File: config.mk
export PLATFORM = ihp-sg13g2
export DESIGN_NAME = i2c_config_sequencer
export DESIGN_NICKNAME = d
export VERILOG_FILES = /design/src/rtl/i2c_config_sequencer.sv
export SDC_FILE = /design/constraint.sdc
export NUM_CORES = 1
export LEC_CHECK = 0
export BUFFER_PORTS_ARGS = -buffer_cell sg13g2_buf_2
export CORE_AREA = 18 18 144 178
export CTS_CLUSTER_DIAMETER = 150
export DETAILED_ROUTE_END_ITERATION = 10
export DIE_AREA = 0 0 162 196
export PLACE_DENSITY_LB_ADDON = 0.15
export SETUP_SLACK_MARGIN = 0.05
export SYNTH_ARGS = -nofsm -noshare
export SYNTH_HDL_FRONTEND = slang
export SYNTH_SLANG_ARGS = --single-unit
File: constraint.sdc
create_clock -name clk -period 3.1 [get_ports clk]
set_input_delay 0.62 -clock clk [delete_from_list [all_inputs] [get_ports clk]]
set_output_delay 0.62 -clock clk [all_outputs]
set_load 0.005 [all_outputs]
File: src/rtl/i2c_config_sequencer.sv
// Register-init table walker feeding i2c_write_reg_multi: pushes each
// entry's bytes into the writer FIFO, starts it, and retries on failure.
module i2c_config_sequencer #(
  parameter int ADDR_W      = 6,
  parameter int MAX_BYTES   = 8,
  parameter int MAX_RETRIES = 3,
  parameter int WAIT_CYCLES = 1 << 20,
  parameter int BACKOFF     = 1024
) (
  input  logic              clk,
  input  logic              reset,
  input  logic              go,
  input  logic [6:0]        dev_address,
  output logic [ADDR_W-1:0] table_addr,
  input  logic [15:0]       table_data,
  output logic              wr_start,
  output logic [6:0]        wr_dev_address,
  output logic [7:0]        wr_reg_address,
  output logic [3:0]        wr_byte_width,
  output logic [7:0]        fifo_data,
  output logic              fifo_wr_en,
  input  logic              fifo_full,
  input  logic              fifo_write_ack,
  output logic              fifo_flush,
  input  logic              wr_done,
  input  logic              wr_failure,
  output logic              busy,
  output logic              done,
  output logic              error,
  output logic [ADDR_W-1:0] err_entry
);

  localparam int TW = $clog2(WAIT_CYCLES + 1);
  localparam int BW = $clog2(BACKOFF + 1);
  localparam int RW = $clog2(MAX_RETRIES + 1);
  localparam logic [ADDR_W-1:0] AMAX = '1;

  typedef enum logic [3:0] {
    S_IDLE, S_HDR, S_PUSH, S_ACK, S_START,
    S_WAIT, S_FAIL, S_BACKOFF, S_DONE, S_ERR
  } state_t;

  state_t            r_state;
  logic              r_wait;
  logic [3:0]        r_cnt;
  logic [RW-1:0]     r_retry;
  logic [TW-1:0]     r_tmo;
  logic [BW-1:0]     r_bo;
  logic [ADDR_W-1:0] r_hdr_addr;
  logic              r_done_q;
  logic              r_fail_q;

  logic [3:0] w_width;
  logic       w_done_rise;
  logic       w_fail_rise;
  logic       w_bad_width;

  assign w_width     = table_data[11:8];
  assign w_bad_width = (w_width == 4'd0) || (w_width > 4'(MAX_BYTES));
  assign w_done_rise = wr_done & ~r_done_q;
  assign w_fail_rise = wr_failure & ~r_fail_q;

  always_ff @(posedge clk or posedge reset) begin
    if (reset) begin
      r_state        <= S_IDLE;
      r_wait         <= 1'b0;
      r_cnt          <= '0;
      r_retry        <= '0;
      r_tmo          <= '0;
      r_bo           <= '0;
      r_hdr_addr     <= '0;
      r_done_q       <= 1'b0;
      r_fail_q       <= 1'b0;
      table_addr     <= '0;
      wr_start       <= 1'b0;
      wr_dev_address <= '0;
      wr_reg_address <= '0;
      wr_byte_width  <= '0;
      fifo_data      <= '0;
      fifo_wr_en     <= 1'b0;
      fifo_flush     <= 1'b0;
      busy           <= 1'b0;
      done           <= 1'b0;
      error          <= 1'b0;
      err_entry      <= '0;
    end else begin
      wr_start       <= 1'b0;
      fifo_wr_en     <= 1'b0;
      fifo_flush     <= 1'b0;
      wr_dev_address <= dev_address;
      // Previous levels track every cycle, so START also seeds them
      r_done_q       <= wr_done;
      r_fail_q       <= wr_failure;
      unique case (r_state)
        S_IDLE: if (go) begin
          done       <= 1'b0;
          error      <= 1'b0;
          busy       <= 1'b1;
          table_addr <= '0;
          r_retry    <= '0;
          r_wait     <= 1'b0;
          r_state    <= S_HDR;
        end
        S_HDR: if (!r_wait) begin
          r_wait <= 1'b1;
        end else begin
          r_wait     <= 1'b0;
          r_hdr_addr <= table_addr;
          if (table_data[15]) begin
            r_state <= S_DONE;
          end else if (w_bad_width || table_addr == AMAX) begin
            r_state <= S_ERR;
          end else begin
            wr_reg_address <= table_data[7:0];
            wr_byte_width  <= w_width;
            r_cnt          <= w_width;
            table_addr     <= table_addr + 1'b1;
            r_state        <= S_PUSH;
          end
        end
        S_PUSH: if (!r_wait) begin
          r_wait <= 1'b1;
        end else begin
          r_wait <= 1'b0;
          if (fifo_full || table_addr == AMAX) begin
            r_state <= S_ERR;
          end else begin
            fifo_data  <= table_data[7:0];
            fifo_wr_en <= 1'b1;
            table_addr <= table_addr + 1'b1;
            r_cnt      <= r_cnt - 1'b1;
            r_state    <= S_ACK;
          end
        end
        // Ack is registered by the writer: check one cycle after the strobe
        S_ACK: if (!r_wait) begin
          r_wait <= 1'b1;
        end else begin
          r_wait <= 1'b0;
          if (!fifo_write_ack) r_state <= S_ERR;
          else if (r_cnt == 4'd0) r_state <= S_START;
          else r_state <= S_PUSH;
        end
        S_START: begin
          wr_start <= 1'b1;
          r_tmo    <= '0;
          r_state  <= S_WAIT;
        end
        S_WAIT: begin
          if (w_fail_rise || r_tmo == TW'(WAIT_CYCLES)) begin
            r_state <= S_FAIL;
          end else if (w_done_rise) begin
            r_retry <= '0;
            r_wait  <= 1'b0;
            r_state <= S_HDR;
          end else begin
            r_tmo <= r_tmo + 1'b1;
          end
        end
        S_FAIL: begin
          fifo_flush <= 1'b1;
          r_retry    <= r_retry + 1'b1;
          if (r_retry + 1'b1 == RW'(MAX_RETRIES)) begin
            r_state <= S_ERR;
          end else begin
            table_addr <= r_hdr_addr;
            r_bo       <= '0;
            r_state    <= S_BACKOFF;
          end
        end
        S_BACKOFF: begin
          if (r_bo == BW'(BACKOFF - 1)) begin
            r_wait  <= 1'b0;
            r_state <= S_HDR;
          end else begin
            r_bo <= r_bo + 1'b1;
          end
        end
        S_DONE: begin
          done    <= 1'b1;
          busy    <= 1'b0;
          r_state <= S_IDLE;
        end
        S_ERR: begin
          error      <= 1'b1;
          err_entry  <= r_hdr_addr;
          fifo_flush <= 1'b1;
          busy       <= 1'b0;
          r_state    <= S_IDLE;
        end
      endcase
    end
  end

endmodule

# Word-level counts from Yosys, hierarchy flattened
# Index checks and enable logic that the tools add are counted.
[classes]
addsub = 5
mul = 0
div_mod_pow = 0
n_lt_le_gt_ge = 1
n_eq_ne = 27
shifts = 0
n_mux = 53
bitwise = 7
n_reduce_logical = 32
[ops]
columns = ["op", "n"]
rows = [
  ["4-bit 2-to-1 mux", 17],
  ["21-bit 2-to-1 mux", 2],
  ["6-bit 2-to-1 mux", 7],
  ["21-bit case mux with 2 select lines", 1],
  ["4-bit case mux with 9 select lines", 1],
  ["2-bit inequality test, second input constant", 13],
  ["6-bit case mux with 4 select lines", 1],
  ["11-bit 2-to-1 mux", 2],
  ["11-bit case mux with 2 select lines", 1],
  ["21-bit by 1-bit adder with 21-bit output, second input constant", 1],
  ["21-bit equality test, second input constant", 1],
  ["4-bit by 3-bit equality test with 1-bit output, second input constant", 4],
  ["4-bit logical NOT", 3],
  ["6-bit AND reduction", 2],
  ["2-bit nonzero test", 6],
  ["11-bit by 1-bit adder with 11-bit output, second input constant", 1],
  ["11-bit by 10-bit equality test with 1-bit output, second input constant", 1],
  ["1-bit 2-to-1 mux", 11],
  ["3-bit AND reduction", 3],
  ["4-bit by 2-bit equality test with 1-bit output, second input constant", 2],
  ["4-bit equality test, second input constant", 2],
  ["4-bit case mux with 2 select lines", 1],
  ["2-bit AND reduction", 4],
  ["4-bit AND reduction", 2],
  ["22 further kinds", 36],
]
[totals]
regBits = 96
latchBits = 0
mem_bits_rw = 0
rom_bits = 0
input_bits = 30
output_inout_bits = 45
memories = 0

# Logic depth before layout (Yosys ltp)
[logic_depth]
ltp_word = 7
ltp_mapped = 10

# Worst setup path before layout
# No wires, ideal clock.
[synth_path]
path_kind = "input-to-reg"
start = "input port table_data[8]"
end = "register wr_byte_width[0]"
t_arrival_ps = 1448
required_ps = 2982
setup_slack_ps = 1534
path_stages = 7
path_buffers = 2
cell_sequence = "nor3_1 > xnor2_1 > nand2_1 > or3_1 > buf_2 > buf_2 > mux2_1"
[synth_between]
elab_chain_cells = 5
[synth_lines]
columns = ["element", "line", "text"]
rows = [
  ["start: declaration", "15", "input logic [15:0] table_data,"],
  ["4-bit greater-than comparator / 4-bit logical NOT (equally long branches)", "59", "assign w_bad_width = (w_width == 4'd0) || (w_width > 4'(MAX_BYTES));"],
  ["1-bit logical OR", "59", ""],
  ["1-bit logical OR", "111", "end else if (w_bad_width || table_addr == AMAX) begin"],
  ["1-bit inverter (no source line)", "n/a", ""],
  ["4-bit AND reduction (no source line)", "n/a", ""],
  ["end signal: assignment", "115", "wr_byte_width <= w_width;"],
  ["end: declaration", "19", "output logic [3:0] wr_byte_width,"],
]
# Several ways; a longest one is shown, not always the timed one.
# A chain may end at the register's enable or synchronous reset.

# Worst setup path in the final report
[layout_path]
start = "register r_state[2]"
end = "register table_addr[5]"
[layout_between]
elab_chain_cells = 3
[layout_lines]
columns = ["element", "line", "text"]
rows = [
  ["start: declaration", "43", "state_t r_state;"],
  ["start signal: assignment", "65", "r_state <= S_IDLE;"],
  ["start signal: assignment", "102", "r_state <= S_HDR;"],
  ["start signal: assignment", "110", "r_state <= S_DONE;"],
  ["4-bit by 1-bit equality test with 1-bit output (tied with other cells)", "94", "unique case (r_state)"],
  ["4-bit nonzero test (no source line) / 2-bit inequality test (equally long branches)", "n/a", ""],
  ["8-bit AND reduction (no source line)", "n/a", ""],
  ["end signal: assignment", "117", "table_addr <= table_addr + 1'b1;"],
  ["end signal: assignment", "130", "table_addr <= table_addr + 1'b1;"],
  ["end signal: assignment", "166", "table_addr <= r_hdr_addr;"],
  ["end: declaration", "14", "output logic [ADDR_W-1:0] table_addr,"],
]
# Several ways; a longest one is shown, not always the timed one.

==> run summary <==
status - complete, but fails checks
failing checks - max-fanout violations
TritonCTS Buffers - 17
I/O pin total - 75
# fillers - 1130
CTS Root Cell - buf_8
Pwr Density - 414 mW/mm^2
yosys warns - 1
vias in the first global route - 3590
Design Power - 4110 uW
Worst Max-Slew Pin Slew - 496 ps
CP endpoint kind - flop
Setup-failing EPs final - 0
Tap Count - 0
register area share after synthesis - 0.542
ANT cells - 0
worst path required time - 3250 ps
crit path time final - 1780 ps
most area-consuming cells after synthesis - dfrbpq_1, mux2_1, o21ai_1
synth-to-layout area growth - 14.3%
Hold Vio Cnt, Final - 0
count of cell types in the netlist - 39
Final Cycle Share - 0.575
slowest cell delay on critical path - 290 ps
post-DP HPWL - 11.4 mm
WP buf/inv - 2
Cell Chain, Critical Path - buf_1 -> nor2b_2 -> buf_1 -> nand3_1 -> o21ai_1 -> nand2b_2 -> a221oi_1
routability cong. - 0.455
Mapped Cells - 474
top-area cell type share of the netlist area - 0.542
most common cell after layout, fill and taps aside - dfrbpq_1
Leakage - 0.691 uW
Worst VDD drop - 5.18 mV
unrepaired setup endpoints after global routing - false
most used cells in the layout excluding fill and tap cells - dfrbpq_1, buf_2, nor2_1
initial core utilization - 0.435
remaining antenna violation count - 0
crit-path most repeated cell - buf_1
Core Region - 0.0200 mm^2
critical path peak fanout - 8
post-cts resize count - 0
initial antenna violation count - 0
CTS H-tree lvls - 4
# Post-CTS Setup Buffers - 0
Syn Nets - 504
PortBufs - 71
layout net count - 590
TritonCTS Sinks - 96
CTS clock-pin slew for the worst setup and hold paths - 30 ps
CP arrival - 1930 ps
via count - 3552
cell family with most CP delay - simple AND/OR/NAND/NOR gates
chip height - 196 um
Max Cap Viol - 0
total congestion overflow - 0
Final Max Slew Viols - 0
syn_area_per_cell - 18.3 um^2
Achievable Freq - 561 MHz
Total Wirelength - 14.6 mm
Die ar. - 0.0318 mm^2
maximum clock path buffer count - 2
drt wl/cell - 26.2 um
Setup Skew - 6.90 ps
#FFs+latches synth - 96
Setup TNS Final - 0 ps
Worst slew margin - 0.802
hold buffer count at CTS - 0
Setup Crit Path Kind - reg -> reg
DRC - 0
Initial DRC Count - 126
share of cells above drive strength 1 - 0.195
row cnt - 42
TritonRoute pass-1 iters - 4
vias per cell - 6.37
worst min-delay path category - reg -> reg
post-synth top area cell - dfrbpq_1
Clk Latency, worst-skew pair - 290 ps
max-fanout violation count - 1
TritonCTS clock tree - built
first-pass GRT wire length - 23.2 mm
die width - 162 um
CP max-delay cell - nand3_1
ys flop type - dfrbpq_1
largest net degree at the start of global routing - 17
GRT Overall Usage - 0.0632
Startpoint Class - flop
synthesized area - 0.00868 mm^2
[Yosys cell counts, types with 4 or more instances]
library cell / n
dfrbpq_1: 96
nor2_1: 49
o21ai_1: 44
nand2_1: 37
mux2_1: 36
and2_1: 19
a21oi_1: 17
nand3_1: 15
inv_1: 14
a22oi_1: 13
buf_2: 13
xor2_1: 13
buf_1: 9
nand4_1: 9
nor3_1: 9
nand2b_1: 8
nor2b_1: 7
xnor2_1: 7
buf_4: 6
nor4_1: 6
or3_1: 5
a21oi_2: 4
and3_1: 4
nand3b_1: 4
[worst paths after layout]
check / start / to / slack, ps / depth (start not counted)
worst min-delay path: busy / busy / 290 / 2
min in group asynchronous: reset / r_bo[7] / 700 / 2
worst max register to register: r_state[2] / table_addr[5] / 1320 / 7
worst max-delay path: r_state[2] / table_addr[5] / 1320 / 7
worst min register to register: busy / busy / 290 / 2
max in group asynchronous: reset / table_addr[2] / 1710 / 5
[worst register-to-register path, delay by kind of cell, from the launching register on]
| kind | cells | stage delay [ps] |
|---|---|---|
| simple gates | 3 | 650 |
| compound gates | 2 | 450 |
| buf+inv | 2 | 330 |
| flops | 1 | 210 |
[registers in the layout, indices dropped and copies added, names as in the netlist]
signal / flops
r_hdr_addr: 6
r_retry: 2
fifo_data: 8
error: 1
fifo_wr_en: 1
r_cnt: 4
wr_byte_width: 4
wr_dev_address: 7
r_wait: 1
wr_start: 1
wr_reg_address: 8
busy: 1
r_fail_q: 1
fifo_flush: 1
table_addr: 6
r_done_q: 1
r_bo: 11
r_state: 4
r_tmo: 21
err_entry: 6
done: 1
[logic make-up after synthesis]
kind of cell	synth area share
compound gates	0.0961
xor+xnor	0.0335
mux	0.0753
flops	0.542
buf+inv	0.0479
simple gates	0.205
[through the flow]
| stage | utilization | instances | instance area (um^2) | setup WS [ps] | hold slack [ps] |
|---|---|---|---|---|---|
| after global routing | 0.497 | 558 | 9920 | 1100 | 316 |
| after floorplan | - | 474 | 8680 | 617 | 268 |
| final | 0.497 | 558 | 9920 | 1320 | 294 |
| after CTS | 0.497 | 558 | 9920 | 1270 | 296 |
| after detailed placement | 0.459 | 541 | 9170 | 1170 | 287 |
| after global placement | 0.459 | 541 | 9170 | 1160 | 280 |
[report_power, final]
| part | internal (uW) | switching [uW] | total [uW] |
|---|---|---|---|
| registers | 2040 | 118 | 2160 |
| logic | 388 | 429 | 817 |
| clock network | 771 | 357 | 1130 |
[metal layers]
layer | GRT usage | part of all wire | routed length, um | vias up
Metal5 | 0 | 0 | 0 | -
Metal4 | 0.000844 | 0.020 | 286 | 0
Metal3 | 0.0985 | 0.45 | 6600 | 44
Metal2 | 0.160 | 0.53 | 7730 | 1619
Metal1 | - | - | - | 1889
[final cells by class]
type,count,area (um^2),share of cell area
Clock buffer,17,749,0.0755
Inverter,14,76.2,0.00768
Multi-Input combinational cell,334,3560,0.359
Sequential cell,96,4700,0.474
Timing Repair Buffer,97,835,0.0841
(Power assumes the default switching activity.)
